--- config.mk ---
export PLATFORM = asap7
export DESIGN_NAME = cic_rate_ctrl
export DESIGN_NICKNAME = d
export VERILOG_FILES = /design/src/rtl/cic_rate_ctrl_pkg.sv /design/src/rtl/cic_rate_counter.sv /design/src/rtl/cic_rate_ctrl.sv
export SDC_FILE = /design/constraint.sdc
export NUM_CORES = 1
export LEC_CHECK = 0
export BUFFER_PORTS_ARGS = -buffer_cell BUFx2_ASAP7_75t_R
export CORE_MARGIN = 1.5
export CORE_UTILIZATION = 45
export CORNER = TC
export CTS_BUF_LIST = BUFx2_ASAP7_75t_R BUFx4_ASAP7_75t_R BUFx8_ASAP7_75t_R
export DETAILED_ROUTE_END_ITERATION = 8
export PLACE_DENSITY = 0.74
export SETUP_SLACK_MARGIN = 40.0
export SLEW_MARGIN = 20
export SYNTH_ARGS = -nofsm -noshare
export SYNTH_HDL_FRONTEND = slang
export SYNTH_SLANG_ARGS = --single-unit
export TNS_END_PERCENT = 100
--- constraint.sdc ---
# times in ps, capacitances in fF
create_clock -name clock -period 400 [get_ports clock]
set_input_delay 20 -clock clock [delete_from_list [all_inputs] [get_ports clock]]
set_output_delay 20 -clock clock [all_outputs]
set_load 10 [all_outputs]
--- src/rtl/cic_rate_ctrl_pkg.sv ---
`default_nettype none
// ============================================================================
// Module      : cic_rate_ctrl_pkg
// Description : Shared radio definitions. It holds the rate codes used by the
//               decimator chain and the rate controller, the controller state
//               encoding, and a helper that sizes the shared down-counter.
// Revision    : 1.0 - initial release
// ============================================================================
package cic_rate_ctrl_pkg;

    // Rate codes. The decimator chain uses the same rate codes.
    localparam logic [1:0] c_RATE_48K  = 2'd0;
    localparam logic [1:0] c_RATE_96K  = 2'd1;
    localparam logic [1:0] c_RATE_192K = 2'd2;
    localparam logic [1:0] c_RATE_384K = 2'd3;

    // Rate controller state encoding
    typedef enum logic [1:0] {
        ST_RUN    = 2'd0,
        ST_DRAIN  = 2'd1,
        ST_CLEAR  = 2'd2,
        ST_SETTLE = 2'd3
    } state_t;

    // Width needed to hold the largest of the three reload values
    function automatic int cnt_width(input int a, input int b, input int c);
        int m;
        m = a;
        if (b > m) m = b;
        if (c > m) m = c;
        return (m < 1) ? 1 : $clog2(m + 1);
    endfunction

endpackage
`default_nettype wire

--- src/rtl/cic_rate_counter.sv ---
`default_nettype none
// ============================================================================
// Module      : cic_rate_counter
// Description : Loadable down-counter with a zero flag. One instance is shared
//               by the flush, settle and drain-timeout counting.
// Ports       : clock    - rising-edge clock
//               reset_n  - synchronous active-low reset (clears the count)
//               i_load   - load i_value (this has priority over i_dec)
//               i_value  - reload value
//               i_dec    - decrement by one
//               o_count  - current count
//               o_zero   - count is zero
// Revision    : 1.0 - initial release
// ============================================================================
module cic_rate_counter #(
    parameter int WIDTH = 8
) (
    input  logic             clock,
    input  logic             reset_n,
    input  logic             i_load,
    input  logic [WIDTH-1:0] i_value,
    input  logic             i_dec,
    output logic [WIDTH-1:0] o_count,
    output logic             o_zero
);

    logic [WIDTH-1:0] r_count;

    // The controller never asks for a decrement at zero, so no guard is needed.
    always_ff @(posedge clock) begin
        if (!reset_n) begin
            r_count <= '0;
        end else if (i_load) begin
            r_count <= i_value;
        end else if (i_dec) begin
            r_count <= r_count - WIDTH'(1);
        end
    end

    assign o_count = r_count;
    assign o_zero  = (r_count == '0);

endmodule
`default_nettype wire

--- src/rtl/cic_rate_ctrl.sv ---
`default_nettype none
// ============================================================================
// Module      : cic_rate_ctrl
// Description : Sample-rate change controller for the CIC decimator chain.
//               When a new rate is requested, the controller waits for an
//               output boundary (DRAIN). It then switches the rate and clears
//               the chain for a fixed number of clocks (CLEAR). It then
//               suppresses the first output strobes while the filter refills
//               (SETTLE) and returns to RUN.
// Ports       : clock          - rising-edge clock
//               reset_n        - synchronous active-low reset
//               rate_req       - requested rate code
//               rate_req_valid - request qualifier (used only when ready)
//               rate_req_ready - high in RUN
//               in_strobe      - ADC-rate sample strobe
//               cic_out_strobe - decimator output strobe
//               rate_sel       - active rate code to the decimator chain
//               cic_in_strobe  - gated input strobe to the chain
//               cic_clear      - synchronous clear of the chain
//               sample_valid   - qualified output strobe
//               busy           - high outside RUN
//               change_count   - completed rate changes (wraps)
// Revision    : 1.0 - initial release
// ============================================================================
module cic_rate_ctrl
    import cic_rate_ctrl_pkg::*;
#(
    parameter int RESET_RATE     = 0,
    parameter int FLUSH_CYCLES   = 16,
    parameter int SETTLE_OUTPUTS = 8,
    parameter int DRAIN_TIMEOUT  = 4096
) (
    input  logic       clock,
    input  logic       reset_n,
    input  logic [1:0] rate_req,
    input  logic       rate_req_valid,
    output logic       rate_req_ready,
    input  logic       in_strobe,
    input  logic       cic_out_strobe,
    output logic [1:0] rate_sel,
    output logic       cic_in_strobe,
    output logic       cic_clear,
    output logic       sample_valid,
    output logic       busy,
    output logic [7:0] change_count
);

    localparam int               c_CNT_W      = cnt_width(FLUSH_CYCLES, SETTLE_OUTPUTS, DRAIN_TIMEOUT);
    localparam logic [c_CNT_W-1:0] c_FLUSH_LIM  = c_CNT_W'(FLUSH_CYCLES);
    localparam logic [c_CNT_W-1:0] c_SETTLE_LIM = c_CNT_W'(SETTLE_OUTPUTS);
    localparam logic [c_CNT_W-1:0] c_DRAIN_LIM  = c_CNT_W'(DRAIN_TIMEOUT);
    localparam logic [c_CNT_W-1:0] c_CNT_ONE    = c_CNT_W'(1);
    localparam logic [1:0]         c_RESET_RATE = 2'(RESET_RATE);

    state_t             r_state;
    state_t             w_next_state;
    logic [1:0]         r_rate_sel;
    logic [1:0]         r_pending;
    logic [7:0]         r_change_count;
    logic               r_entry;       // first clock in the current state
    logic               r_booted;      // the reset-time flush has completed

    logic               w_accept;
    logic               w_event;
    logic [c_CNT_W-1:0] w_limit;
    logic [c_CNT_W-1:0] w_rem;
    logic               w_rem_zero;
    logic               w_done;
    logic               w_cnt_load;
    logic               w_cnt_dec;
    logic [c_CNT_W-1:0] w_cnt_value;
    logic [c_CNT_W-1:0] w_cnt_count;
    logic               w_cnt_zero;

    // ------------------------------------------------------------------------
    // Shared counter. On the first clock of a state, the stored count is not
    // yet valid. That clock works from the state's limit and loads what is
    // left after its own event. This gives a fresh count on every entry,
    // including the entry forced by reset, which leaves the stored count at
    // zero.
    // ------------------------------------------------------------------------
    always_comb begin
        w_limit = '0;
        w_event = 1'b0;
        case (r_state)
            ST_DRAIN: begin
                w_limit = c_DRAIN_LIM;
                w_event = 1'b1;
            end
            ST_CLEAR: begin
                w_limit = c_FLUSH_LIM;
                w_event = 1'b1;
            end
            ST_SETTLE: begin
                w_limit = c_SETTLE_LIM;
                w_event = cic_out_strobe;
            end
            default: ;
        endcase
    end

    assign w_rem      = r_entry ? w_limit : w_cnt_count;
    assign w_rem_zero = r_entry ? (w_limit == '0) : w_cnt_zero;
    // Done either when nothing is left (zero-length limit) or when this
    // clock's event consumes the last unit.
    assign w_done     = w_rem_zero || (w_event && (w_rem == c_CNT_ONE));

    assign w_cnt_load  = r_entry;
    assign w_cnt_value = w_rem_zero ? '0 : (w_event ? (w_rem - c_CNT_ONE) : w_rem);
    assign w_cnt_dec   = !r_entry && w_event && !w_rem_zero;

    cic_rate_counter #(
        .WIDTH (c_CNT_W)
    ) u_counter (
        .clock   (clock),
        .reset_n (reset_n),
        .i_load  (w_cnt_load),
        .i_value (w_cnt_value),
        .i_dec   (w_cnt_dec),
        .o_count (w_cnt_count),
        .o_zero  (w_cnt_zero)
    );

    // ------------------------------------------------------------------------
    // FSM
    // ------------------------------------------------------------------------
    always_ff @(posedge clock) begin
        if (!reset_n) begin
            r_state <= ST_CLEAR;
            r_entry <= 1'b1;
        end else begin
            r_state <= w_next_state;
            r_entry <= (w_next_state != r_state);
        end
    end

    always_comb begin
        w_next_state = r_state;
        w_accept     = 1'b0;
        case (r_state)
            ST_RUN: begin
                // A request for the current rate is a no-op.
                if (rate_req_valid && (rate_req != r_rate_sel)) begin
                    w_accept     = 1'b1;
                    w_next_state = ST_DRAIN;
                end
            end
            ST_DRAIN: begin
                if (cic_out_strobe || w_done) begin
                    w_next_state = ST_CLEAR;
                end
            end
            ST_CLEAR: begin
                if (w_done) begin
                    w_next_state = ST_SETTLE;
                end
            end
            ST_SETTLE: begin
                if (w_done) begin
                    w_next_state = ST_RUN;
                end
            end
            default: w_next_state = ST_CLEAR;
        endcase
    end

    // ------------------------------------------------------------------------
    // Rate registers and change counter
    // ------------------------------------------------------------------------
    always_ff @(posedge clock) begin
        if (!reset_n) begin
            r_rate_sel     <= c_RESET_RATE;
            r_pending      <= c_RESET_RATE;
            r_change_count <= '0;
            r_booted       <= 1'b0;
        end else begin
            if (w_accept) begin
                r_pending <= rate_req;
            end
            // The new rate is presented to the chain from the first clock
            // of CLEAR.
            if ((r_state == ST_DRAIN) && (w_next_state == ST_CLEAR)) begin
                r_rate_sel <= r_pending;
            end
            // The first return to RUN after reset is the start-up flush.
            // It is not counted as a rate change.
            if ((r_state == ST_SETTLE) && (w_next_state == ST_RUN)) begin
                r_booted <= 1'b1;
                if (r_booted) begin
                    r_change_count <= r_change_count + 8'd1;
                end
            end
        end
    end

    // ------------------------------------------------------------------------
    // Outputs
    // ------------------------------------------------------------------------
    assign rate_req_ready = (r_state == ST_RUN);
    assign busy           = (r_state != ST_RUN);
    assign cic_clear      = (r_state == ST_CLEAR);
    assign cic_in_strobe  = in_strobe && (r_state != ST_CLEAR);
    assign sample_valid   = cic_out_strobe && ((r_state == ST_RUN) || (r_state == ST_DRAIN));
    assign rate_sel       = r_rate_sel;
    assign change_count   = r_change_count;

endmodule
`default_nettype wire
# After elaboration in Yosys (flattened, before gate mapping)
# Index checks and enable logic that the tools add are counted.
# totals
ff_bits,29
inputBits,7
output_inout_bits,15
wordCells,54
# op_classes
n_addsub,3
eq_ne,8
mux,15
n_reduce_logical,21
# ops
operator,count
$mux 13,5
$pmux 13 s3,1
$logic_not 13->1,2
$sub 13x1->13 const B,2
$eq 13x1->1 const B,1
$add 8x1->8 const B,1
$logic_and 1x1->1,8
$mux 2,4
$pmux 2 s4,1
$eq 2x2->1 const B,3
$logic_not 2->1,2
$ne 2x2->1,2
$reduce_bool 2->1,2
$logic_or 1x1->1,3
$mux 1,3
$eq 2x1->1 const B,1
$logic_not 1->1,2
$ne 2x2->1 const B,1
$pmux 1 s2,1
$reduce_and 2->1,1
$reduce_or 2->1,1

# Logic depth before layout (Yosys ltp)
# Gate-level depths: netlist of run 1.
# logic_depth
ltp_word,12
depth_mapped,9
depth_no_buf,7

# Hierarchy
# From an unflattened synthesis of run 1, not the netlist that was laid out.
# unflattened
cells_unflattened,281
area_unflattened_um2,32.761
# by_module_without_submodules
mod,instances,cells_each,area_per_inst_um2,seq_area_each_um2
cic_rate_ctrl,1,177,20.397,4.666
cic_rate_counter,1,104,12.364,3.791

# Least setup slack after synthesis of run 1
# OpenSTA, ideal clock, no wires.
# synth_path
kind,register to register
startpoint,register r_state[0]
endpoint,register r_rate_sel[0] (netlist: rate_sel[0])
setup_ps,20.5
t_arrival_ps,275.9
t_required_ps,379.5
path_slack_ps,103.7
path_stages_with_launch,10
path_buffers,2
synth_period_minus_slack_ps,296.3
path_cell_list,DFFHQNx1 > BUFx4f > AND2x4 > INVx3 > AND3x1 > AO31x2 > NAND2x1 > BUFx3 > AOI211x1 > OA211x2
# synth_between
elab_cells_between_ends,21
cone_classes,5 x eq/ne; 9 x mux; 7 x reduce/logical
# synth_lines
item,line,rtl
from (decl),cic_rate_ctrl.sv:55,state_t r_state;
from (signal assigned),cic_rate_ctrl.sv:132,r_state <= w_next_state;
$logic_not 2->1,n/a,
named net rate_req_ready,cic_rate_ctrl.sv:37,"output logic rate_req_ready,"
$pmux 2 s4,cic_rate_ctrl.sv:140,case (r_state)
$eq 2x2->1,cic_rate_ctrl.sv:182,if ((r_state == ST_DRAIN) && (w_next_state == ST_CLEAR)) begin
$logic_and 1x1->1,cic_rate_ctrl.sv:182,
to (signal assigned),cic_rate_ctrl.sv:172,r_rate_sel <= c_RESET_RATE;
to (signal assigned),cic_rate_ctrl.sv:183,r_rate_sel <= r_pending;
to (decl),cic_rate_ctrl.sv:57,logic [1:0] r_rate_sel;
# The timed path passes the listed nets, and every way through them passes these cells.
# A chain may end at the register's enable or synchronous reset.

# Final worst setup path of run 1
# layout_path
startpoint,register u_counter.r_count[0] (netlist: u_counter.o_count[0])
endpoint,register r_change_count[4] (netlist: change_count[4])
# layout_between
elab_chain_len,10
elab_cells_between_ends,14
cone_classes,1 x eq/ne; 6 x mux; 7 x reduce/logical
# layout_rtl
item,line,rtl
from (decl),cic_rate_counter.sv:27,logic [WIDTH-1:0] r_count;
from (signal assigned),cic_rate_counter.sv:34,r_count <= i_value;
from (signal assigned),cic_rate_counter.sv:36,r_count <= r_count - WIDTH'(1);
$mux 13,cic_rate_ctrl.sv:102,assign w_rem = r_entry ? w_limit : w_cnt_count;
$eq 13x1->1,cic_rate_ctrl.sv:106,assign w_done = w_rem_zero || (w_event && (w_rem == c_CNT_ONE));
$logic_and 1x1->1,cic_rate_ctrl.sv:106,
$logic_or 1x1->1 (*),cic_rate_ctrl.sv:106,
$logic_or 1x1->1,cic_rate_ctrl.sv:149,if (cic_out_strobe || w_done) begin
$mux 2,cic_rate_ctrl.sv:149,
$pmux 2 s4 (*),cic_rate_ctrl.sv:140,
$logic_not 2->1 (*),cic_rate_ctrl.sv:187,if ((r_state == ST_SETTLE) && (w_next_state == ST_RUN)) begin
$logic_and 1x1->1 (*),cic_rate_ctrl.sv:187,
$reduce_and 2->1 (no line) (*),n/a,
to (signal assigned),cic_rate_ctrl.sv:190,r_change_count <= r_change_count + 8'd1;
to (decl),cic_rate_ctrl.sv:59,logic [7:0] r_change_count;
# Every way passes the cells marked *; elsewhere a longest branch is shown, timed or not.

==> impl_metrics.toml, run 1 <==
[yosys]
syn_area_per_cell_um2 = 0.121
yosysUniqueCellTypes = 32
ys_seq_area_frac = 0.331
synth_seq_cells = 29
netlist_instances = 211
synth_warnings = 1
syn_nets = 218
synth_area_um2 = 25.5

[finish]
layout.area.seq_um2 = 8.46
synthToLayoutAreaGrowth_pct = 11.6
diodes = 0
drive_gt1_frac = 0.412
post-route-util = 0.521
stdcell_count = 287
fillCellCount = 292
multi_input_area_um2 = 14.8
layout.nets = 239

[detailed_routing]
wl_per_cell_um = 1.59
routed-wl-m4_um = 36
totalWireLength_um = 456
wl_m2_um = 189
postRouteAntennaNets = 0
dr.pass1.iters = 2
drt-initial-drc-count = 71
wl_m3_um = 212
vias_per_cell = 6.64
num_vias = 1907
route.detailed.drc = 0

[floorplan]
start_util = 0.467
fp.dieH_um = 10.5
ioPinCount = 22
die_w_um = 10.5
die_area_um2 = 111
rows = 27
coreArea_um2 = 54.7

[placement]
placed_cells = 277
place_ws_ps = 75.1
gp_congestion = 0.555
portBuffers = 21
hpwl_um = 327

[grt]
grt_pass1_vias = 1711
overflow = 0
grt_max_degree = 30
grt_pass1_wl_um = 747
grt_use_total = 0.0513

[sta]
fin_skew_ps = 4.72
finalSetupTns_ps = 0
max_slew_margin = 0.687
tightest_slew_ps = 100
timing.fmax_mhz = 3000
fin_ws_ps = 67.0
final_hold_viol_count = 0
rsz0062_at_grt = "no"
fin_crit_sh = 0.832
min_period_ps = 333
setup_viol = 0
slew_viol_final = 0

[clock_network]
cts.clk_slew.worst_paths_ps = 32
cts_buffers = 5
cts_sinks = 29
clockRootBuffer = "BUFx2"
tritoncts = "done"
cts.htree.levels = 2
ctsLongestPathBuffers = 2
clk_latency_ps = 52
postCtsResizedCells = 0

[run_status]
status = "finished clean"

[critical_path]
critical_path_required_ps = 437
worstPathArrival_ps = 370
worstSetupStartpointType = "flop"
cp_cell_sequence = "AND4x1 -> AO21x2 -> AO31x2 -> NAND2x1 -> BUFx3 -> OR3x1 -> AOI21x1"
cpPeakStageDelay_ps = 78
crit_family = "simple AND/OR/NAND/NOR gates"
path_max_fanout = 16
cp_slowest_cell = "DFFHQNx1"
path_class = "reg2reg"
end_kind = "flop"
worst-path-buf-inv = 1

[min_path]
min_path_type = "in2reg"

[run]
maxCapViolCount = 0

[pwr]
p_per_area_mw_per_mm2 = 14100
p_total_mw = 0.402
ir_drop_v = 0.00294
leakage_nw = 26.7
[through the flow]
| stage | instance area, um^2 | hold slack (ps) |
|---|---|---|
| floorplan | 25.5 | 36.8 |
| global placement | 27.8 | 58.2 |
| detailed placement | 27.8 | 58.5 |
| CTS | 28.5 | 13.6 |
| global route | 28.5 | 11.9 |
| finish | 28.5 | 14.5 |
[report_power, final]
group | total [mW] | leakage, nW | internal, mW | switching (mW)
clock | 0.0485 | 0.546 | 0.0152 | 0.0333
sequential | 0.136 | 6.41 | 0.114 | 0.0225
combinational | 0.217 | 19.8 | 0.101 | 0.116
[tightest hold or removal path, stage by stage]
cell and delay (ps):
BUFx2 15, BUFx2 19, OA211x2 30
[registers in the layout, indices dropped and copies added (netlist names)]
signal and cells:
r_pending 2, r_booted 1, r_entry 1, change_count 8, u_counter.o_count 13, rate_sel 2
r_state 2
[final timing paths]
| check | from | end | slack [ps] | cells after the start |
|---|---|---|---|---|
| max reg2reg | u_counter.o_count[0] | change_count[4] | 67 | 7 |
| min reg2reg | r_booted | r_booted | 66 | 2 |
| max | u_counter.o_count[0] | change_count[4] | 67 | 7 |
| min | rate_req[1] | r_pending[1] | 14 | 3 |
[cell type report]
class / instances / share of cell area
multi-input cells: 144 / 0.519
inverters: 26 / 0.0409
well taps: 54 / 0.0553
repair buffers: 26 / 0.0681
clock inverters: 3 / 0.00716
clock buffers: 5 / 0.0128
flip-flops and latches: 29 / 0.297
[logic make-up after synthesis]
family / synth area share
AO/OA/AOI/OAI: 0.284
flip-flops: 0.331
XOR/XNOR: 0.0377
AND/OR/NAND/NOR: 0.257
buffers and inverters: 0.0897
[cell usage after synthesis (all sizes together)]
cell type	number	area (um^2)
OA211	16	1.87
AO32	1	0.117
OR5	1	0.117
NOR2	5	0.437
AO21	20	1.78
AOI211	1	0.175
AOI21	7	0.816
AND3	11	0.962
INV	26	1.17
OR2	3	0.262
BUF	12	1.12
OA21	10	1.02
AO31	1	0.233
OR3	10	0.875
NAND3	1	0.160
AOI22	1	0.146
NAND2	12	1.05
AND2	23	2.07
OAI21	7	0.816
XOR2	2	0.321
AND4	4	0.408
AND5	1	0.117
AO221	2	0.292
OR4	1	0.102
DFFHQN	29	8.46
XNOR2	4	0.642
[per-layer routing]
metal / GRT usage / share of wire
M7: 0 / 0
M6: 0 / 0
M5: 0.0196 / 0.039
M4: 0.0172 / 0.079
M3: 0.0972 / 0.46
M2: 0.115 / 0.41
[what timing repair did]
item,4_1_cts,5_1_grt
hold buffers,2,0
hold endpoints to repair,2,0
setup buffers,0,0
[cell usage in the layout, fill, tap and decap left out, types with 3 or more instances in the layout]
| cell | count |
|---|---|
| BUFx3 | 3 |
| OR3x1 | 10 |
| OA21x2 | 10 |
| AND3x1 | 11 |
| DFFHQNx1 | 29 |
| NAND2x1 | 12 |
| OAI21x1 | 7 |
| XNOR2x2 | 4 |
| NOR2x1 | 5 |
| AOI21x1 | 7 |
| AND2x2 | 22 |
| OR2x2 | 3 |
| INVx1 | 25 |
| AO21x1 | 18 |
| BUFx2 | 28 |
| OA211x2 | 16 |
| AND4x1 | 4 |
Power figures use the tool's default switching activity.
==> run 2: changes to the inputs <==
Settings changed: PLACE_DENSITY 0.74 to 0.76.
Clock period 400 ps to 270 ps, I/O delays scaled along.
==> impl_metrics.toml, run 2 (synthesized netlist as in run 1, its figures left out) <==
[detailed_routing]
route.detailed.drc = 0
routed-wl-m4_um = 33
totalWireLength_um = 511
wl_m2_um = 204
postRouteAntennaNets = 0
num_vias = 2046
vias_per_cell = 6.16
drt-initial-drc-count = 59
wl_m3_um = 257
wl_per_cell_um = 1.54
dr.pass1.iters = 3

[floorplan]
fp.dieH_um = 10.5
die_w_um = 10.5
rows = 27
coreArea_um2 = 54.7
start_util = 0.467
ioPinCount = 22
die_area_um2 = 111

[grt]
grt_max_degree = 30
grt_pass1_wl_um = 829
grt_pass1_vias = 1920
grt_use_total = 0.0569
overflow = 0

[clock_network]
cts_buffers = 5
cts.clk_slew.worst_paths_ps = 31
tritoncts = "done"
cts_sinks = 29
clk_latency_ps = 51
clockRootBuffer = "BUFx2"
ctsLongestPathBuffers = 2
cts.htree.levels = 2

[placement]
portBuffers = 21
hpwl_um = 354
gp_congestion = 0.528
place_ws_ps = -3.71

[finish]
mostFrequentLayoutCell = "BUFx3"
largest_register_ffs = 13
diodes = 0
layout.nets = 284
drive_gt1_frac = 0.525
synthToLayoutAreaGrowth_pct = 34.9
layout_common_cells = "36 x BUFx3, 29 x DFFHQNx1, 24 x INVx1, 24 x BUFx2, 19 x AND2x2"

[critical_path]
path_class = "reg2reg"
end_kind = "flop"
worstSetupStartpointType = "flop"
r2r_start = "u_counter.o_count[3]"
rr_endpoint = "u_counter.o_count[7]"
worstPathArrival_ps = 322
path_max_fanout = 5
critical_path_required_ps = 318
reg2reg_depth = 7
ff2ff_setup_slack_ps = -4

[min_path]
hold_end = "r_pending[1]"
min_path_type = "in2reg"
min_path_cells = 3
min_from = "rate_req[1]"

[sta]
timing.fmax_mhz = 3650
tightest_slew_ps = 99.8
finalSetupTns_ps = -7.52
rsz0062_at_grt = "yes"
max_slew_margin = 0.688
fin_crit_sh = 1.01
fin_skew_ps = 5.47
fin_hold_ws_ps = 9.07
fin_ws_ps = -3.84
slew_viol_final = 0
setup_viol = 2
min_period_ps = 274
final_hold_viol_count = 0

[pwr]
leakage_nw = 39.5
ir_drop_v = 0.00505
p_total_mw = 0.771
p_per_area_mw_per_mm2 = 22400

[run_status]
violations = "setup timing"
status = "finished with violations"

[run]
maxCapViolCount = 0
==> run 2: changes by cell type in the layout (fill, tap and decap cells not counted), moves of 3 or more <==
cell     delta
AND2x2      -3
BUFx6f     +12
BUFx3      +33
BUFx2       -4
BUFx12f     +4
==> run 2: per-layer routing <==
layer  global-route usage  vias up  share of wire
M7                      0        -              0
M6                      0        0              0
M5                 0.0170        0          0.029
M4                 0.0197       20          0.065
M3                  0.115       83           0.50
M2                  0.124     1088           0.40
M1                      -      855              -
==> run 2: cell type report <==
type / count / area [um^2]
repair buffers: 71 / 7.38
clock inverters: 2 / 0.117
flip-flops and latches: 29 / 8.46
well taps: 54 / 1.57
multi-input cells: 144 / 15.2
clock buffers: 6 / 0.437
fillers: 282 / 20.3
inverters: 26 / 1.30
==> run 2: critical path: stages, from the launching register on <==
cell and delay [ps]:
DFFHQNx1 61, AND4x1 39, BUFx6f 22, AND4x1 30, XNOR2x2 35, AND2x2 18, OR3x1 28, OA211x2 35
==> run 2: stage by stage <==
step	std cells	util	cell area [um^2]
after global placement	304	0.560	30.6
final	332	0.629	34.4
after detailed placement	304	0.560	30.6
after global routing	332	0.629	34.4
after CTS	324	0.600	32.8
after floorplan	211	-	26.0
==> run 2: worst max-delay path by stage <==
stage	slack, ps	depth (start not counted)	to	start
global placement	-1	6	change_count[7]	r_state[1]
finish	-4	7	u_counter.o_count[7]	u_counter.o_count[3]
global route	-9	7	u_counter.o_count[7]	u_counter.o_count[3]
floorplan	-13	8	rate_sel[0]	u_counter.o_count[0]
detailed placement	-4	6	change_count[7]	r_state[1]
CTS	-2	7	u_counter.o_count[7]	u_counter.o_count[3]
==> run 2: report_power, final <==
part / switching [mW] / internal, mW / total (mW)
Clock: 0.0456 / 0.0243 / 0.0699
Combinational: 0.231 / 0.286 / 0.517
Sequential: 0.0165 / 0.168 / 0.185
==> run 2: timing repair <==
item                                   CTS  global route
hold buffers                             2             0
endpoints found under the hold margin    2             0
setup buffers                            8             8
resized for setup                       21            17
cloned                                   2             0
setup endpoints to repair               28            31
pin swaps                               13            14
==> run 3: changes to the inputs <==
Settings changed: CTS_BUF_LIST BUFx2_ASAP7_75t_R BUFx4_ASAP7_75t_R BUFx8_ASAP7_75t_R to default, SKIP_LAST_GASP from default to 1.
==> impl_metrics.toml, run 3 (synthesized netlist as in run 1, its figures left out) <==
[floorplan]
coreArea_um2 = 54.7
die_area_um2 = 111
ioPinCount = 22
start_util = 0.467
fp.dieH_um = 10.5
rows = 27
die_w_um = 10.5

[finish]
stdcell_count = 330
diodes = 0
final_area_um2 = 34.5
drive_gt1_frac = 0.522
largest_register_ffs = 13
mostFrequentLayoutCell = "BUFx3"
layout_common_cells = "33 x BUFx3, 29 x DFFHQNx1, 25 x BUFx2"
synthToLayoutAreaGrowth_pct = 35.3
layout.nets = 282

[pwr]
p_sw_mw = 0.291
swShare = 0.366
leakage_nw = 39.6
p_comb_frac = 0.645
power_frac_clock = 0.124
internal_power_mw = 0.505
p_per_area_mw_per_mm2 = 23100
p_seq_frac = 0.232
ir_drop_v = 0.00574

[placement]
portBuffers = 21
placed_cells = 304
gp_congestion = 0.528
hpwl_um = 354
place_area_um2 = 30.6
place_ws_ps = -3.71

[critical_path]
path_class = "reg2reg"
cp-endpoint = "u_counter.o_count[11]"
r2r_start = "u_counter.o_count[6]"
end_kind = "flop"
rr_endpoint = "u_counter.o_count[11]"
reg2reg_depth = 7
worstPathArrival_ps = 320
worstSetupStartpoint = "u_counter.o_count[6]"
path_max_fanout = 4
worstSetupStartpointType = "flop"
ff2ff_setup_slack_ps = -3
critical_path_required_ps = 317

[grt]
grt_use_total = 0.0561
overflow = 0
grt_pass1_vias = 1902
grt_max_degree = 30
grt_pass1_wl_um = 821

[sta]
final_hold_viol_count = 0
fin_skew_ps = 4.02
rsz0062_at_grt = "yes"
fin_crit_sh = 1.01
timing.fmax_mhz = 3670
setup_viol = 2
min_period_ps = 273
tightest_slew_ps = 93.7
max_slew_margin = 0.707
slew_viol_final = 0
fin_ws_ps = -2.54

[clock_network]
tritoncts = "done"
clockRootBuffer = "BUFx2"
clk_latency_ps = 51
cts.htree.levels = 2
cts.clk_slew.worst_paths_ps = 30
cts_buffers = 5
ctsLongestPathBuffers = 2
cts_sinks = 29

[detailed_routing]
wl_per_cell_um = 1.54
route.detailed.drc = 0
postRouteAntennaNets = 0
dr.pass1.iters = 4
totalWireLength_um = 508
vias_per_cell = 6.18
num_vias = 2038
drt-initial-drc-count = 31

[min_path]
min_path_type = "in2reg"
min_path_cells = 3

[run_status]
status = "finished with violations"
violations = "setup timing"

[run]
maxCapViolCount = 0
run 3: power groups by stage:
stage	clock, mW	sequential, mW	combinational (mW)
finish	0.0987	0.185	0.514
global placement	0	0.190	0.426
floorplan	0	0.195	0.329
global route	0.103	0.186	0.531
CTS	0.0993	0.184	0.477
detailed placement	0	0.190	0.427
run 3: repair_timing:
item,CTS,global route
setup endpoints to repair,28,31
hold endpoints to repair,2,0
hold buffers,2,0
setup buffers,8,6
pin swaps,12,16
gates cloned,2,0
resized for setup,13,25
run 3: area by class of cell:
| cell class | count | area (um^2) |
|---|---|---|
| Tap cell | 54 | 1.57 |
| Timing Repair Buffer | 69 | 7.19 |
| Sequential cell | 29 | 8.46 |
| Multi-Input combinational cell | 144 | 15.2 |
| Fill cell | 287 | 20.2 |
| Inverter | 26 | 1.30 |
| Clock buffer | 8 | 0.846 |
run 3: how the worst min path moves through the flow:
stage / from / to / slack (ps)
after floorplan: reset_n / r_state[1] / 30
after global placement: rate_req[0] / r_pending[0] / 52
after detailed placement: rate_req[0] / r_pending[0] / 52
after CTS: rate_req[1] / r_pending[1] / 9
after global routing: rate_req[1] / r_pending[1] / 6
final: rate_req[0] / r_pending[0] / 10
run 3: critical path, cell delays in order (launching register included):
cell      delay (ps)
DFFHQNx1          64
AND4x1            42
BUFx3             24
AND4x1            33
AND3x1            30
XNOR2x2           37
AO21x1            20
AND2x2            19
run 3: layer usage:
metal	track usage	vias to the layer above	wire length (um)
M5	0.0159	0	14
M7	0	-	0
M2	0.121	1070	198
M6	0	0	0
M3	0.114	98	257
M4	0.0197	19	36
M1	-	851	-
run 3: per-stage QoR:
| stage | TNS [ps] | total power, mW | utilization | hold WS [ps] |
|---|---|---|---|---|
| after global placement | -1.29 | 0.616 | 0.560 | 51.7 |
| after global routing | -41.2 | 0.820 | 0.631 | 6.19 |
| after CTS | -2.68 | 0.761 | 0.601 | 8.88 |
| final | -3.91 | 0.797 | 0.631 | 10.3 |
| after detailed placement | -6.72 | 0.617 | 0.560 | 52.0 |
| after floorplan | -107 | 0.524 | - | 30.3 |
